[src/rtl/ofd_arb_pkg.sv]
// Shared types, constants and the round-robin scan used by the UART TX arbiter.
// OFD_ARB_HDR_EN adds the HDR state used to prefix each packet with an ID byte.
package ofd_arb_pkg;

    localparam int WAIT_HI_TIMEOUT = 4;
    localparam int MAX_REQ         = 8;

`ifdef OFD_ARB_HDR_EN
    typedef enum logic [2:0] {
        IDLE, ARB, LOAD, START, WAIT_HI, WAIT_LO, HDR
    } arb_state_t;
`else
    typedef enum logic [2:0] {
        IDLE, ARB, LOAD, START, WAIT_HI, WAIT_LO
    } arb_state_t;
`endif

    // First set index after ptr, wrapping modulo n; falls back to ptr when nothing is set.
    function automatic int rr_pick(input logic [MAX_REQ-1:0] valid, input int ptr, input int n);
        int idx;
        rr_pick = ptr;
        for (int k = MAX_REQ; k >= 1; k--) begin
            if (k <= n) begin
                idx = (ptr + k) % n;
                if (valid[idx[2:0]]) rr_pick = idx;
            end
        end
    endfunction

endpackage

[src/rtl/ofd_rr_picker.sv]
// Combinational round-robin select: request vector plus last-served pointer
// gives the next index to grant and whether any request is present.
module ofd_rr_picker
    import ofd_arb_pkg::*;
#(
    parameter  int N_REQ = 4,
    localparam int IDX_W = $clog2(N_REQ)
) (
    input  logic [N_REQ-1:0] valid_i,
    input  logic [IDX_W-1:0] ptr_i,
    output logic [IDX_W-1:0] idx_o,
    output logic             found_o
);

    always_comb begin
        idx_o   = IDX_W'(rr_pick(MAX_REQ'(valid_i), int'(ptr_i), N_REQ));
        found_o = |valid_i;
    end

endmodule

[src/rtl/ofd_uart_tx_arbiter.sv]
// Packet-granular round-robin arbiter sharing one UART transmitter among N_REQ
// byte streams. Define OFD_ARB_HDR_EN to prefix each packet with HDR_BASE | id.
module ofd_uart_tx_arbiter
    import ofd_arb_pkg::*;
#(
    parameter  int                N_REQ    = 4,
    parameter  int                DATA_W   = 8,
    parameter  logic [DATA_W-1:0] HDR_BASE = 8'hA0,
    localparam int                IDX_W    = $clog2(N_REQ)
) (
    input  logic                    clk,
    input  logic                    reset,
    input  logic [N_REQ-1:0]        req_valid,
    input  logic [N_REQ*DATA_W-1:0] req_data,
    input  logic [N_REQ-1:0]        req_last,
    output logic [N_REQ-1:0]        req_ready,
    output logic [IDX_W-1:0]        grant_id,
    output logic                    grant_active,
    output logic                    uart_start,
    output logic [DATA_W-1:0]       uart_data,
    input  logic                    uart_busy,
    output logic                    err_timeout
);

    localparam int CNT_W = $clog2(WAIT_HI_TIMEOUT);

    arb_state_t        state_q, state_d;
    logic [IDX_W-1:0]  grant_id_q, grant_id_d;
    logic              grant_active_q, grant_active_d;
    logic [DATA_W-1:0] uart_data_q, uart_data_d;
    logic              last_q, last_d;
    logic              err_q, err_d;
    logic [IDX_W-1:0]  rr_ptr_q, rr_ptr_d;
    logic [CNT_W-1:0]  cnt_q, cnt_d;

    logic [IDX_W-1:0]  pick_idx;
    logic              pick_found;

    ofd_rr_picker #(.N_REQ(N_REQ)) u_picker (
        .valid_i (req_valid),
        .ptr_i   (rr_ptr_q),
        .idx_o   (pick_idx),
        .found_o (pick_found)
    );

`ifndef OFD_ARB_HDR_EN
    // HDR_BASE only shapes the ID byte of the header build.
    if (HDR_BASE != '0) begin : g_hdr_base_unused
    end
`endif

    always_comb begin
        state_d        = state_q;
        grant_id_d     = grant_id_q;
        grant_active_d = grant_active_q;
        uart_data_d    = uart_data_q;
        last_d         = last_q;
        err_d          = err_q;
        rr_ptr_d       = rr_ptr_q;
        cnt_d          = cnt_q;
        req_ready      = '0;

        case (state_q)
            IDLE: begin
                if (|req_valid) state_d = ARB;
            end
            ARB: begin
                // A request that vanished before arbitration is simply dropped.
                if (pick_found) begin
                    grant_id_d     = pick_idx;
                    grant_active_d = 1'b1;
`ifdef OFD_ARB_HDR_EN
                    state_d        = HDR;
`else
                    state_d        = LOAD;
`endif
                end else begin
                    state_d = IDLE;
                end
            end
`ifdef OFD_ARB_HDR_EN
            HDR: begin
                // last_d=0 sends WAIT_LO on to LOAD for the owner's first byte.
                uart_data_d = HDR_BASE | DATA_W'(grant_id_q);
                last_d      = 1'b0;
                state_d     = START;
            end
`endif
            LOAD: begin
                req_ready[grant_id_q] = req_valid[grant_id_q];
                if (req_valid[grant_id_q]) begin
                    uart_data_d = req_data[int'(grant_id_q)*DATA_W +: DATA_W];
                    last_d      = req_last[grant_id_q];
                    state_d     = START;
                end
            end
            START: begin
                cnt_d   = '0;
                state_d = WAIT_HI;
            end
            WAIT_HI: begin
                if (uart_busy) begin
                    state_d = WAIT_LO;
                end else if (cnt_q == CNT_W'(WAIT_HI_TIMEOUT - 1)) begin
                    // Silent UART: flag it and treat the byte as sent so nothing hangs.
                    err_d   = 1'b1;
                    state_d = WAIT_LO;
                end else begin
                    cnt_d = cnt_q + 1'b1;
                end
            end
            WAIT_LO: begin
                if (!uart_busy) begin
                    if (last_q) begin
                        rr_ptr_d       = grant_id_q;
                        grant_active_d = 1'b0;
                        state_d        = IDLE;
                    end else begin
                        state_d = LOAD;
                    end
                end
            end
            default: state_d = IDLE;
        endcase
    end

    always_ff @(posedge clk or negedge reset) begin
        if (!reset) begin
            state_q        <= IDLE;
            grant_id_q     <= '0;
            grant_active_q <= 1'b0;
            uart_data_q    <= '0;
            last_q         <= 1'b0;
            err_q          <= 1'b0;
            rr_ptr_q       <= IDX_W'(N_REQ - 1);
            cnt_q          <= '0;
        end else begin
            state_q        <= state_d;
            grant_id_q     <= grant_id_d;
            grant_active_q <= grant_active_d;
            uart_data_q    <= uart_data_d;
            last_q         <= last_d;
            err_q          <= err_d;
            rr_ptr_q       <= rr_ptr_d;
            cnt_q          <= cnt_d;
        end
    end

    assign grant_id     = grant_id_q;
    assign grant_active = grant_active_q;
    assign uart_start   = (state_q == START);
    assign uart_data    = uart_data_q;
    assign err_timeout  = err_q;

endmodule

[config.mk]
export PLATFORM = asap7
export DESIGN_NAME = ofd_uart_tx_arbiter
export DESIGN_NICKNAME = d
export VERILOG_FILES = /design/src/rtl/ofd_arb_pkg.sv /design/src/rtl/ofd_rr_picker.sv /design/src/rtl/ofd_uart_tx_arbiter.sv
export SDC_FILE = /design/constraint.sdc
export NUM_CORES = 1
export LEC_CHECK = 0
export ABC_AREA = 1
export BUFFER_PORTS_ARGS = -buffer_cell BUFx2_ASAP7_75t_R
export CAP_MARGIN = 20
export CORE_MARGIN = 1
export CORE_UTILIZATION = 47
export CORNER = BC
export CTS_CLUSTER_DIAMETER = 25
export CTS_CLUSTER_SIZE = 16
export DETAILED_ROUTE_END_ITERATION = 8
export PLACE_DENSITY = 0.84
export SLEW_MARGIN = 10
export SYNTH_ARGS = -nofsm -noshare
export SYNTH_HDL_FRONTEND = slang
export SYNTH_SLANG_ARGS = --single-unit
export TNS_END_PERCENT = 5
[constraint.sdc]
# times in ps, capacitances in fF
create_clock -name clk -period 180 [get_ports clk]
set_input_delay 9 -clock clk [delete_from_list [all_inputs] [get_ports clk]]
set_output_delay 9 -clock clk [all_outputs]
set_load 1 [all_outputs]
### After elaboration in Yosys (flattened, before gate mapping)

Cells that the tools add are included.

* register bits: 20
* bits of input ports: 43
* logic and storage cells: 90

* $add $sub $neg: 5
* order comparisons: 6
* equality and inequality tests: 14
* shift operators: 1
* mux-type cells: 34
* bitwise logic cells: 6
* reduce and logical (&&, ||, !) cells: 16

Operators with widths (count)
* $shiftx A32 B6 Y8: 1
* $pmux W3 S6: 1
* $lt A3 B4 Y1 const B: 4
* $mux W2: 8
* $mux W3: 5
* $ne A2 B2 Y1 const B: 7
* $bmux W1 S3: 4
* $mux W1: 10
* $reduce_and A3 Y1: 3
* $reduce_and A4 Y1: 2
* $reduce_or A2 Y1: 4
* $add A2 B1 Y2 const B: 3
* $eq A3 B2 Y1 const B: 2
* $eq A3 B3 Y1 const B: 2
* $add A2 B2 Y2 const B: 2
* $and A1 B1 Y1 const A: 4
* $and A4 B4 Y4: 1
* $bmux W1 S2: 2
* $mux W4: 1
* $pmux W2 S2: 1
* $reduce_and A2 Y1: 2
* $reduce_bool A2 Y1: 2
* $reduce_or A4 Y1: 1
* $eq A3 B1 Y1 const B: 1
* 9 further kinds: 9

### Longest topological paths before layout

Gate-level depths: netlist of run 1.

* word-level depth: 9
* gate-level depth with buffers: 8
* gate-level depth less buffers: 7

### Cells and area by module

From an unflattened synthesis of run 1, not the netlist that was laid out.

* cell total of the unflattened synthesis: 184
* area total of the unflattened synthesis: 23.561 µm²

By module, submodules not included
* ofd_uart_tx_arbiter: times used 1, cells an instance 154, area each 20.354 µm², sequential area each 7.582 µm²
* ofd_rr_picker: times used 1, cells an instance 30, area each 3.208 µm², sequential area each 0.000 µm²

### Least setup slack after synthesis of run 1

OpenSTA, ideal clock, no wires.

* kind: register -> register
* start: reg rr_ptr_q[0]
* end: reg grant_id_q[0], in the netlist grant_id[0]
* library setup time: 15.1 ps
* arrival: 156.8 ps
* data required time: 164.9 ps
* setup slack: 8.0 ps
* stages on the path, launching flop included: 9
* clock period less this slack: 172.0 ps
* cells stage by stage: DFFASRHQNx1 > BUFx6f > NAND2x1 > OAI21x1 > NAND2x1 > NAND2x1 > AOI21x1 > XOR2x2 > OAI21x1

* word-level cells in the longest chain between the ends: 9
* elaborated cells on any way between the ends: 24
* classes of those cells: 4 x add/sub; 12 x mux; 4 x bitwise; 4 x reduce/logical

RTL lines
* start: declaration: RTL line ofd_uart_tx_arbiter.sv:33 `logic [IDX_W-1:0] rr_ptr_q, rr_ptr_d;`
* start signal: assignment: RTL line ofd_uart_tx_arbiter.sv:135 `rr_ptr_q <= IDX_W'(N_REQ - 1);`
* start signal: assignment: RTL line ofd_uart_tx_arbiter.sv:144 `rr_ptr_q <= rr_ptr_d;`
* $add A2 B1 Y2: RTL line ofd_arb_pkg.sv:24 `idx = (ptr + k) % n;`
* $reduce_or A2 Y1 (no source line)
* $and A1 B1 Y1 (no source line)
* $bmux W1 S3: RTL line ofd_arb_pkg.sv:25 `if (valid[idx[2:0]]) rr_pick = idx;`
* $mux W1 (implied by the code): RTL line ofd_arb_pkg.sv:25
* $mux W2 (3 in a row): RTL line ofd_arb_pkg.sv:25
* $mux W2 (*): RTL line ofd_arb_pkg.sv:25
* end signal: assignment: RTL line ofd_uart_tx_arbiter.sv:139 `grant_id_q <= grant_id_d;`
* end: declaration: RTL line ofd_uart_tx_arbiter.sv:28 `logic [IDX_W-1:0] grant_id_q, grant_id_d;`

Every way passes the cells marked *; elsewhere a longest branch is shown, timed or not. The select of a mux whose other input is x is not followed.
A chain may end at the register's enable or synchronous reset.

### Worst setup path after layout of run 1

* start: reg grant_id_q[0], in the netlist grant_id[0]
* end: reg last_q

* word-level cells in the longest chain between the ends: 3
* elaborated cells on any way between the ends: 5
* classes of those cells: 4 x mux; 1 x reduce/logical

RTL lines
* $bmux W1 S2: RTL line ofd_uart_tx_arbiter.sv:91 `if (req_valid[grant_id_q]) begin`
* $mux W1 (implied by the code): RTL line ofd_uart_tx_arbiter.sv:91
* $reduce_and A2 Y1 (no source line)
* end signal: assignment: RTL line ofd_uart_tx_arbiter.sv:142 `last_q <= last_d;`
* end: declaration: RTL line ofd_uart_tx_arbiter.sv:31 `logic last_q, last_d;`

Several ways; a longest one is shown, not always the timed one. The select of a mux whose other input is x is not followed.

==> summary.txt, run 1 <==
Placed design
  • DP Worst Slack: 11.1 ps
  • Post-DP HPWL: 410 um
  • IO Port Bufs: a little under 60
  • Placed insts: 298
  • GP Congestion: 0.525

Worst setup path
  • Crit path kind: reg -> reg
  • End of the critical path: last_q$_DFFE_PN0P_
  • CP Buf/Inv Count: 3
  • Worst path top cell family by delay: buffers and inverters
  • CP Capture Type: flip-flop
  • Worst R2R Setup Slack: -6 ps
  • RR Startpoint: grant_id[0]$_DFFE_PN0P_
  • Crit. path cell count: 8
  • Worst reg2reg path depth: 8
  • CP startpoint: grant_id[0]$_DFFE_PN0P_
  • Most used cell, CP: BUFx3
  • CP required: 202 ps
  • Worst setup SP type: flip-flop
  • CP peak stage delay: 50 ps
  • Crit path DAT: 207 ps
  • Worst-path maximum fanout: 5
  • Slowest cell on the critical path: DFFASRHQNx1
  • Crit-path cells: BUFx3 > AND2x2 > OA21x2 > BUFx3 > OAI21x1 > BUFx3 > NAND2x1 > OAI21x1
  • Worst r2r dst: last_q$_DFFE_PN0P_

Timing
  • Tmin final: around 190 ps
  • Final setup vio count: 13
  • Hold slack: 2.15 ps
  • Fmax: 5380 MHz
  • Unrepaired setup endpoints after global routing: yes
  • Final Hold Viols: 0
  • Setup Skew: roughly 2.6 ps
  • Worst slew margin: 0.806
  • Final period utilization: 1.03
  • Worst Max-Slew Pin Slew: ~62 ps
  • Final Max Tran Viols: 0
  • Fin worst setup slack: -5.72 ps

Route
  • Vias per cell: 6.04
  • Vias after detailed routing: 2169
  • Drt first-iter violations: 9
  • Final wirelength: just over 600 um
  • Avg WL per Cell: 1.70 um
  • Residual DRC count: 0
  • Drt first pass iters: 3
  • Antenna-violating nets left: 0

Floorplanning
  • Site Rows: 25
  • Die H: 8.94 um
  • Die X: 8.94 um
  • Top-level port count: 60
  • Die Area: 79.9 um2
  • Initial Util: 0.485
  • Core area: 46.7 um2

Clocking
  • CTS tree: done
  • CTS sink count: 20
  • CTS H-Tree Depth: 1
  • Max Root-Sink Buffers: 2
  • Clock Tree Root: BUFx2
  • Reg clk slew, reported paths: 26 ps
  • Cts bufs inserted: 3
  • Clock Latency Late Sink: approximately 34 ps

Yosys
  • Post-synth top area cell: DFFASRHQNx1
  • Synth top cells by count: INVx1 (25), DFFASRHQNx1 (20), OAI21x1 (20)
  • Dominant synthesized flop cell: DFFASRHQNx1
  • Cell with the most instances after synthesis: INVx1
  • Yosys reg bits: 20
  • Largest cells by area after synthesis: DFFASRHQNx1 (33%), OAI21x1 (10%), AOI221x1 (8.1%)
  • Mapped cell area: roughly 23 um2
  • Synth top area share: 0.335
  • Mapped Cells: between 150 and 200
  • Asr flop ratio synth: 1.00
  • Yosys warns: 1
  • Sequential cell area fraction in the yosys report: 0.335
  • Syn avg cell area: 0.134 um2
  • Distinct cells, synth: 27

Global routing
  • Pin count of the biggest net entering global routing: 19
  • Remaining global-route overflow: 0
  • Vias in the first global route: 2036
  • GRT Total Usage: 0.0954
  • First-pass GRT wire length: 959 um

Finish
  • Number of diodes: 0
  • Layout area overhead: 50.5%
  • Fill cells: 207
  • Fin util: 0.731
  • Nets: 353
  • Layout Cells excl Fill: ~360
  • Share of post-route cells with drive strength above 1: 0.492

Run status
  • Status: finished with violations
  • Failing checks: negative setup slack

Pwr
  • Peak supply drop: 8.46 mV
  • Power, Total: 1.39 mW
  • Pwr/cell area: 40700 mW/mm2
  • Pleak: around 18 nW

Hold path
  • Type of the worst min-delay path: in -> reg

Flow run
  • Max cap viols: 0
==> cells in the final DEF (no fill, tap or decap) <==
cell type and instances:
NAND2x2 2, INVx1 25, OR2x2 1, XNOR2x2 1, AOI21x1 6, AO22x1 9, AOI211x1 1, NOR2x1 11
AND2x2 6, OA211x2 4, BUFx3 17, NAND2x1 17, AOI22x1 1, TIEHIx1 20, AND2x4 2, AND4x1 1
OA21x2 2, AO21x1 9, AND3x1 8, AOI221x1 9, OAI21x1 20, XOR2x2 2, NOR2x2 2, BUFx2 107
DFFASRHQNx1 20, INVx3 1, BUFx6f 3, INVx2 1, BUFx8 1
==> repair_timing <==
item,in CTS,in global routing
hold endpoints to repair,31,0
cloned,0,1
endpoints found under the setup margin,4,17
setup buffers,7,0
resized for setup,8,2
pin swaps,6,3
hold buffers,49,0
==> worst register-to-register path, delay by kind of cell (launching register included) <==
family	cells	stage delay [ps]
and+or+nand+nor	2	25
buffers and inverters	3	57
AOI/OAI and AO/OA	3	42
DFF	1	50
==> report_power, final <==
part	total (mW)	internal [mW]	switching [mW]
Combinational	0.975	0.453	0.522
Sequential	0.312	0.262	0.0503
Clock	0.101	0.0477	0.0534
==> cell type report <==
cell class / instances / area [um2] / share of cell area
clock buffers: 4 / 0.394 / 0.0115
inverters: 27 / 1.22 / 0.0359
multi-input cells: 114 / 13.0 / 0.383
flip-flops and latches: 20 / 7.58 / 0.222
well taps: 50 / 1.46 / 0.0428
tie cells: 20 / 0.875 / 0.0257
repair buffers: 124 / 9.51 / 0.279
==> state kept, by name, indices dropped and copies added, names as in the netlist <==
name and cells:
cnt_q 2, err_timeout 1, grant_active 1, grant_id 2, last_q 1, rr_ptr_q 2
state_q 3, uart_data 8
==> kinds of logic after synthesis <==
group | after synthesis | synth area share
AO/OA/AOI/OAI | 61 | 0.346
XOR/XNOR | 3 | 0.0212
other | 1 | 0.00193
flip-flops | 20 | 0.335
buffers and inverters | 34 | 0.0998
AND/OR/NAND/NOR | 50 | 0.196
==> stage by stage <==
step                cell area, um2  TNS (ps)
global placement              29.0         0
CTS                           33.9     -23.9
detailed placement            29.0         0
floorplan                     23.5         0
finish                        34.1     -46.8
global route                  34.1      -121
==> metal layers <==
layer | vias to the layer above | wire length, um | GRT usage
M2 | 1125 | 193 | 0.203
M5 | 0 | 24 | 0.0286
M7 | - | 0 | 0
M1 | 835 | - | -
M3 | 184 | 312 | 0.209
M6 | 0 | 0 | 0
M4 | 25 | 82 | 0.0205
==> worst min-delay path by stage <==
stage	slack [ps]	cells after the start	endpoint	startpoint
after floorplan	-17	0	rr_ptr_q[0]$_DFFE_PN1P_	reset
after global placement	19	1	uart_data[7]$_DFFE_PN0P_	reset
after detailed placement	20	1	uart_data[7]$_DFFE_PN0P_	reset
after CTS	0.1	4	uart_data[4]$_DFFE_PN0P_	req_data[4]
after global routing	0.7	4	uart_data[0]$_DFFE_PN0P_	req_data[0]
final	2	4	uart_data[0]$_DFFE_PN0P_	req_data[0]
No activity file was read; power rests on OpenSTA's default activity.
==> run 2: changes to the inputs <==
--- a/config.mk
+++ b/config.mk
@@ -14,7 +14,7 @@
 export CTS_CLUSTER_DIAMETER = 25
 export CTS_CLUSTER_SIZE = 16
 export DETAILED_ROUTE_END_ITERATION = 8
-export PLACE_DENSITY = 0.84
+export PLACE_DENSITY = 0.83
 export SLEW_MARGIN = 10
 export SYNTH_ARGS = -nofsm -noshare
 export SYNTH_HDL_FRONTEND = slang
==> run 2 against run 1 <==
The flow still finishes with violations (negative setup slack). Die area is the same. Final cell count grew 0.56%. Sequential share of layout area shrank 0.24 points. Critical path depth is the same. Fmax shrank 0.66%. First-iteration DRC count grew to 3.8 times the previous value. Setup slack lost 1.2 ps. Global-route usage grew 0.45 points. Critical path type unchanged. Largest cell class unchanged. Largest power group unchanged. Highest routed layer unchanged.
==> summary.txt, run 2 (synthesized netlist as in run 1, its figures left out) <==
Clocking
  • Clock Tree Root: BUFx2
  • CTS tree: done
  • Cts bufs inserted: 3 (unchanged)
  • Reg clk slew, reported paths: 26 ps (about the same)
  • CTS sink count: 20 (unchanged)
  • Max Root-Sink Buffers: 2 (unchanged)
  • CTS H-Tree Depth: 1 (unchanged)
  • Clock Latency Late Sink: 35 ps (about the same)

Global routing
  • Vias in the first global route: 2070 (+1.7%)
  • First-pass GRT wire length: 982 um (+2.4%)
  • Remaining global-route overflow: 0 (unchanged)
  • GRT Total Usage: 0.0998 (+0.00448)
  • Pin count of the biggest net entering global routing: 19 (unchanged)

Finish
  • Number of diodes: 0 (unchanged)
  • Fin util: 0.739 (+0.00813)
  • Layout area overhead: 52.2%
  • Number of flip-flops in the largest register: 8 (unchanged)
  • Most common cell after layout, fill and taps aside: BUFx2
  • Share of post-route cells with drive strength above 1: 0.502 (+0.00970)
  • Commonest non-fill, non-tap cells in the layout: BUFx2 (106), INVx1 (24), OAI21x1 (20), DFFASRHQNx1 (20), TIEHIx1 (20)
  • Nets: 355 (+0.57%)

Worst setup path
  • Slowest cell on the critical path: DFFASRHQNx1
  • Worst-path maximum fanout: 5 (unchanged)
  • RR Startpoint: grant_id[0]$_DFFE_PN0P_
  • Crit-path cells: BUFx3 > NOR2x1 > OA21x2 > BUFx6f > OAI21x1 > BUFx10 > NAND2x1 > OAI21x1
  • Worst setup SP type: flip-flop
  • Crit path kind: reg -> reg
  • Most used cell, CP: OAI21x1
  • CP Capture Type: flip-flop
  • CP peak stage delay: 51 ps (+2 ps)
  • CP startpoint: grant_id[0]$_DFFE_PN0P_
  • CP required: 202 ps (about the same)
  • Crit path DAT: 209 ps (about the same)

Pwr
  • Pleak: 18.2 nW (+2.8%)
  • Pwr/cell area: 42300 mW/mm2 (+3.8%)
  • Peak supply drop: 9.22 mV (+9.0%)
  • Power, Total: 1.46 mW (+5.0%)

Timing
  • Worst slew margin: 0.791 (-0.0152)
  • Setup Skew: 2.31 ps (-0.259 ps)
  • Final setup vio count: 15 (+2)
  • Worst Max-Slew Pin Slew: 67.0 ps (+4.87 ps)
  • Fmax: 5350 MHz (-0.66%)
  • Unrepaired setup endpoints after global routing: yes
  • Tmin final: 187 ps (+1.23 ps)
  • Final Max Tran Viols: 0 (unchanged)
  • Final period utilization: 1.04 (+0.00682)
  • Final Hold Viols: 0 (unchanged)
  • Fin worst setup slack: -6.95 ps (-1.23 ps)

Floorplanning
  • Site Rows: 25 (unchanged)
  • Die X: 8.94 um (unchanged)
  • Initial Util: 0.485 (unchanged)
  • Die H: 8.94 um (unchanged)
  • Top-level port count: 60 (unchanged)
  • Die Area: 79.9 um2 (unchanged)
  • Core area: 46.7 um2 (unchanged)

Route
  • M3 routed WL: 352 um (+13%)
  • Final wirelength: 704 um (+15%)
  • Antenna-violating nets left: 0 (unchanged)
  • Routed wl M4: 104 um (+27%)
  • Vias per cell: 6.46 (+6.9%)
  • Drt first pass iters: 4 (+1)
  • DRT M2 WL: 206 um (+6.7%)
  • Drt first-iter violations: 34 (+25)
  • Avg WL per Cell: 1.95 um (+14%)
  • Residual DRC count: 0 (unchanged)
  • Vias after detailed routing: 2332 (+7.5%)

Placed design
  • GP Congestion: 0.555 (+5.7%)
  • DP Worst Slack: 11.2 ps (+0.122 ps)
  • IO Port Bufs: 59 (unchanged)
  • Post-DP HPWL: 400 um (-2.5%)

Hold path
  • Type of the worst min-delay path: in -> reg
  • Hold Crit Start: req_data[5]

Run status
  • Status: finished with violations
  • Failing checks: negative setup slack

Flow run
  • Max cap viols: 0 (unchanged)
-- run 2: path summary, 6_finish.rpt --
check	end	slack [ps]	depth (start not counted)
hold reg to reg	grant_active$_DFFE_PN0P_	38	1
min in group asynchronous	rr_ptr_q[1]$_DFFE_PN1P_	12	5
setup / recovery	last_q$_DFFE_PN0P_	-7	8
hold / removal	uart_data[5]$_DFFE_PN0P_	2	4
setup reg to reg	last_q$_DFFE_PN0P_	-7	8
max in group asynchronous	grant_id[0]$_DFFE_PN0P_	136	5
-- run 2: routing by layer --
| layer | GRT usage | part of all wire | vias up |
|---|---|---|---|
| M3 | 0.218 | 0.50 | 235 |
| M2 | 0.203 | 0.29 | 1217 |
| M7 | 0 | 0 | - |
| M1 | - | - | 839 |
| M4 | 0.0231 | 0.15 | 41 |
| M5 | 0.0385 | 0.058 | 0 |
| M6 | 0 | 0 | 0 |
-- run 2: area by class of cell --
cell class / instances / area [um2]
fill: 191 / 12.2
tap: 50 / 1.46
tie: 20 / 0.875
multi-input combinational: 114 / 13.0
sequential: 20 / 7.58
timing repair buffer: 126 / 9.87
inverter: 27 / 1.24
clock buffer: 4 / 0.394
-- run 2: worst max-delay path, delay by kind of cell, from the launching register on --
family                 cells  cell delay, ps
buffers and inverters      3              58
DFF                        1              51
AOI/OAI and AO/OA          3              46
and+or+nand+nor            2              16
-- run 2: repair_timing --
action,in CTS,in global routing
setup endpoints to repair,4,16
endpoints found under the hold margin,31,1
hold buffers,47,1
gates resized for setup,8,6
setup buffers,10,0
cloned,0,2
pin swaps,5,7
-- run 2: metrics by stage --
stage	hold WS (ps)	cell area [um2]	cells	TNS, ps
floorplan	-16.8	23.5	188	0
global placement	19.8	28.9	297	0
detailed placement	19.8	28.9	297	0
CTS	0.0922	33.9	358	-19.0
global route	1.83	34.5	361	-140
finish	1.68	34.5	361	-65.8
-- run 2: where the power goes --
part / internal (mW) / switching (mW) / total, mW / leakage, nW
Clock: 0.0477 / 0.0537 / 0.101 / 0.283
Sequential: 0.262 / 0.0520 / 0.314 / 2.29
Combinational: 0.488 / 0.554 / 1.04 / 15.7
==> run 3: changes to the inputs <==
--- a/config.mk
+++ b/config.mk
@@ -8,10 +8,10 @@
 export ABC_AREA = 1
 export BUFFER_PORTS_ARGS = -buffer_cell BUFx2_ASAP7_75t_R
 export CAP_MARGIN = 20
+export CORE_ASPECT_RATIO = 2
 export CORE_MARGIN = 1
 export CORE_UTILIZATION = 47
 export CORNER = BC
-export CTS_CLUSTER_DIAMETER = 25
 export CTS_CLUSTER_SIZE = 16
 export DETAILED_ROUTE_END_ITERATION = 8
 export PLACE_DENSITY = 0.83
==> run 3 against run 2 <==
The flow still finishes with violations (negative setup slack). Via count fell by 15%. Power fell by 4.6%. Largest power group unchanged. Core utilization fell by 1.5 points. Fmax rose by 0.38%. Final cell count rose by 3.6%. Clock skew rose by 1.6 ps. Global-route usage fell by 1.7 points. Worst hold slack improved by 1.4 ps.
==> summary.txt, run 3 (synthesized netlist as in run 1, its figures left out) <==
Run status
  • Status: finished with violations
  • Failing checks: negative setup slack

Timing
  • Final Max Tran Viols: 0 (unchanged)
  • Tmin final: 186 ps (-0.706 ps)
  • Worst Max-Slew Pin Slew: 58.1 ps (-8.86 ps)
  • Setup Skew: 3.95 ps (+1.65 ps)
  • Final period utilization: 1.03 (-0.00392)
  • Worst slew margin: 0.818 (+0.0277)
  • Unrepaired setup endpoints after global routing: yes
  • Final setup vio count: 13 (-2)
  • Fmax: 5370 MHz (+0.38%)
  • Final Hold Viols: 0 (unchanged)
  • Fin worst setup slack: -6.24 ps (+0.706 ps)

Worst setup path
  • Worst R2R Setup Slack: -5 ps (+2 ps)
  • Worst-path maximum fanout: 6 (+1)
  • Worst setup SP type: flip-flop
  • Crit path kind: reg -> out
  • Worst r2r dst: uart_data[2]$_DFFE_PN0P_
  • CP required: 171 ps (-31 ps)
  • Worst reg2reg path depth: 8 (unchanged)
  • CP Capture Type: output pin
  • Crit path DAT: 177 ps (-32 ps)
  • RR Startpoint: grant_id[0]$_DFFE_PN0P_

Route
  • Residual DRC count: 0 (unchanged)
  • Routed wl M4: 59 um (-43%)
  • Antenna-violating nets left: 0 (unchanged)
  • Vias per cell: 5.33 (-18%)
  • M3 routed WL: 287 um (-18%)
  • Avg WL per Cell: 1.48 um (-24%)
  • Vias after detailed routing: 1993 (-15%)
  • Drt first pass iters: 4 (unchanged)
  • Drt first-iter violations: 46 (+35%)
  • DRT M2 WL: 168 um (-18%)
  • Final wirelength: 552 um (-22%)

Pwr
  • Clk network pwr share: 0.057 (-0.013)
  • Switching part of the total: 0.451 (-0.00157)
  • Pleak: 17.4 nW (-4.7%)
  • Sequential share of power: 0.231 (+0.016)
  • P_sw: 628 uW (-4.9%)
  • Peak supply drop: 15.6 mV (+69%)
  • Pwr/cell area: 40700 mW/mm2 (-3.8%)
  • Power, Total: 1.39 mW (-4.6%)
  • Gate power share: 0.712 (-0.003)
  • Int Pwr: 764 uW (-4.3%)

Placed design
  • Post-DP HPWL: 404 um (+1.0%)
  • GP Congestion: 0.540 (-2.7%)
  • IO Port Bufs: 59 (unchanged)

Hold path
  • Type of the worst min-delay path: in -> reg
  • Hold Crit Start: uart_busy
  • Worst Hold Endpoint: state_q[0]$_DFFE_PN0P_
  • Hold path cells: 4 (unchanged)

Finish
  • Share of post-route cells with drive strength above 1: 0.487 (-0.0149)
  • Number of flip-flops in the largest register: 8 (unchanged)
  • Most common cell after layout, fill and taps aside: BUFx2
  • Fin util: 0.724 (-0.0150)
  • Fill cells: 243 (+27%)
  • Nets: 346 (-2.5%)
  • Commonest non-fill, non-tap cells in the layout: BUFx2 (100), INVx1 (24), OAI21x1 (20), DFFASRHQNx1 (20), TIEHIx1 (20)
  • Number of diodes: 0 (unchanged)
  • Layout area overhead: 51.0%

Clocking
  • Clock Tree Root: BUFx2
  • Reg clk slew, reported paths: 24 ps (about the same)
  • Clock Latency Late Sink: 35 ps (about the same)
  • CTS H-Tree Depth: 1 (unchanged)
  • CTS tree: done
  • CTS sink count: 20 (unchanged)
  • Max Root-Sink Buffers: 2 (unchanged)
  • Cts bufs inserted: 3 (unchanged)

Global routing
  • Remaining global-route overflow: 0 (unchanged)
  • First-pass GRT wire length: 882 um (-10%)
  • Vias in the first global route: 2019 (-2.5%)
  • GRT Total Usage: 0.0830 (-0.0169)
  • Pin count of the biggest net entering global routing: 19 (unchanged)

Flow run
  • Max cap viols: 0 (unchanged)

Floorplanning
  • Die H: 11.8 um (+32%)
  • Initial Util: 0.479 (-0.00599)
  • Core area: 47.2 um2 (+1.2%)
  • Die X: 6.91 um (-23%)
  • Site Rows: 36 (+44%)
  • Die Area: 81.6 um2 (+2.1%)
  • Top-level port count: 60 (unchanged)
-- run 3: metal layers --
layer  vias to the layer above  global-route usage  part of all wire
M7                           -                   0                 0
M6                           0                   0                 0
M5                           0              0.0311             0.065
M4                          33              0.0230              0.11
M3                         124               0.181              0.52
M2                        1015               0.167              0.30
M1                         821                   -                 -
-- run 3: cell type report --
cell class / instances / area (um2) / share of cell area
Tap cell: 72 / 2.10 / 0.0614
Tie cell: 20 / 0.875 / 0.0256
Clock inverter: 1 / 0.0729 / 0.00213
Timing Repair Buffer: 117 / 9.05 / 0.265
Clock buffer: 3 / 0.219 / 0.00640
Sequential cell: 20 / 7.58 / 0.222
Multi-Input combinational cell: 114 / 13.0 / 0.382
Inverter: 27 / 1.24 / 0.0362
-- run 3: power groups by stage --
| stage | clock, mW | sequential, mW | combinational, mW |
|---|---|---|---|
| after floorplan | 0 | 0.313 | 0.717 |
| after global placement | 0 | 0.332 | 0.805 |
| after detailed placement | 0 | 0.334 | 0.818 |
| after CTS | 0.0805 | 0.320 | 0.945 |
| after global routing | 0.0858 | 0.326 | 1.03 |
| final | 0.0797 | 0.322 | 0.990 |
-- run 3: worst max-delay path, cell delays in order (launching register included) --
cell and delay, ps:
DFFASRHQNx1 47, BUFx3 20, AND2x2 15, OA21x2 22, OA211x2 24, BUFx3 14
-- run 3: worst max path at each step --
stage	from	to	slack [ps]	cells past startpoint
floorplan	rr_ptr_q[0]$_DFFE_PN1P_	grant_id[0]$_DFFE_PN0P_	8	8
global placement	rr_ptr_q[0]$_DFFE_PN1P_	grant_id[0]$_DFFE_PN0P_	6	7
detailed placement	rr_ptr_q[0]$_DFFE_PN1P_	grant_id[0]$_DFFE_PN0P_	3	7
CTS	grant_id[0]$_DFFE_PN0P_	req_ready[0]	-6	5
global route	grant_id[0]$_DFFE_PN0P_	uart_data[2]$_DFFE_PN0P_	-11	8
finish	grant_id[0]$_DFFE_PN0P_	req_ready[3]	-6	5
-- run 3: timing repair --
item                                    4_1_cts  5_1_grt
endpoints found under the hold margin        31        0
setup buffers                                 5        4
endpoints found under the setup margin        4       17
resized for setup                             6        5
pin swaps                                     2        8
hold buffers                                 42        0
-- run 3: per-stage QoR --
stage	setup WS [ps]	instance area (um2)	instances	hold slack [ps]	setup TNS, ps
after floorplan	8.03	23.5	188	-16.8	0
after detailed placement	3.39	29.6	319	18.9	0
after global routing	-11.4	34.2	374	1.96	-131
final	-6.24	34.2	374	3.11	-50.5
after CTS	-6.04	33.6	370	2.18	-54.0
after global placement	6.22	29.6	319	19.4	0
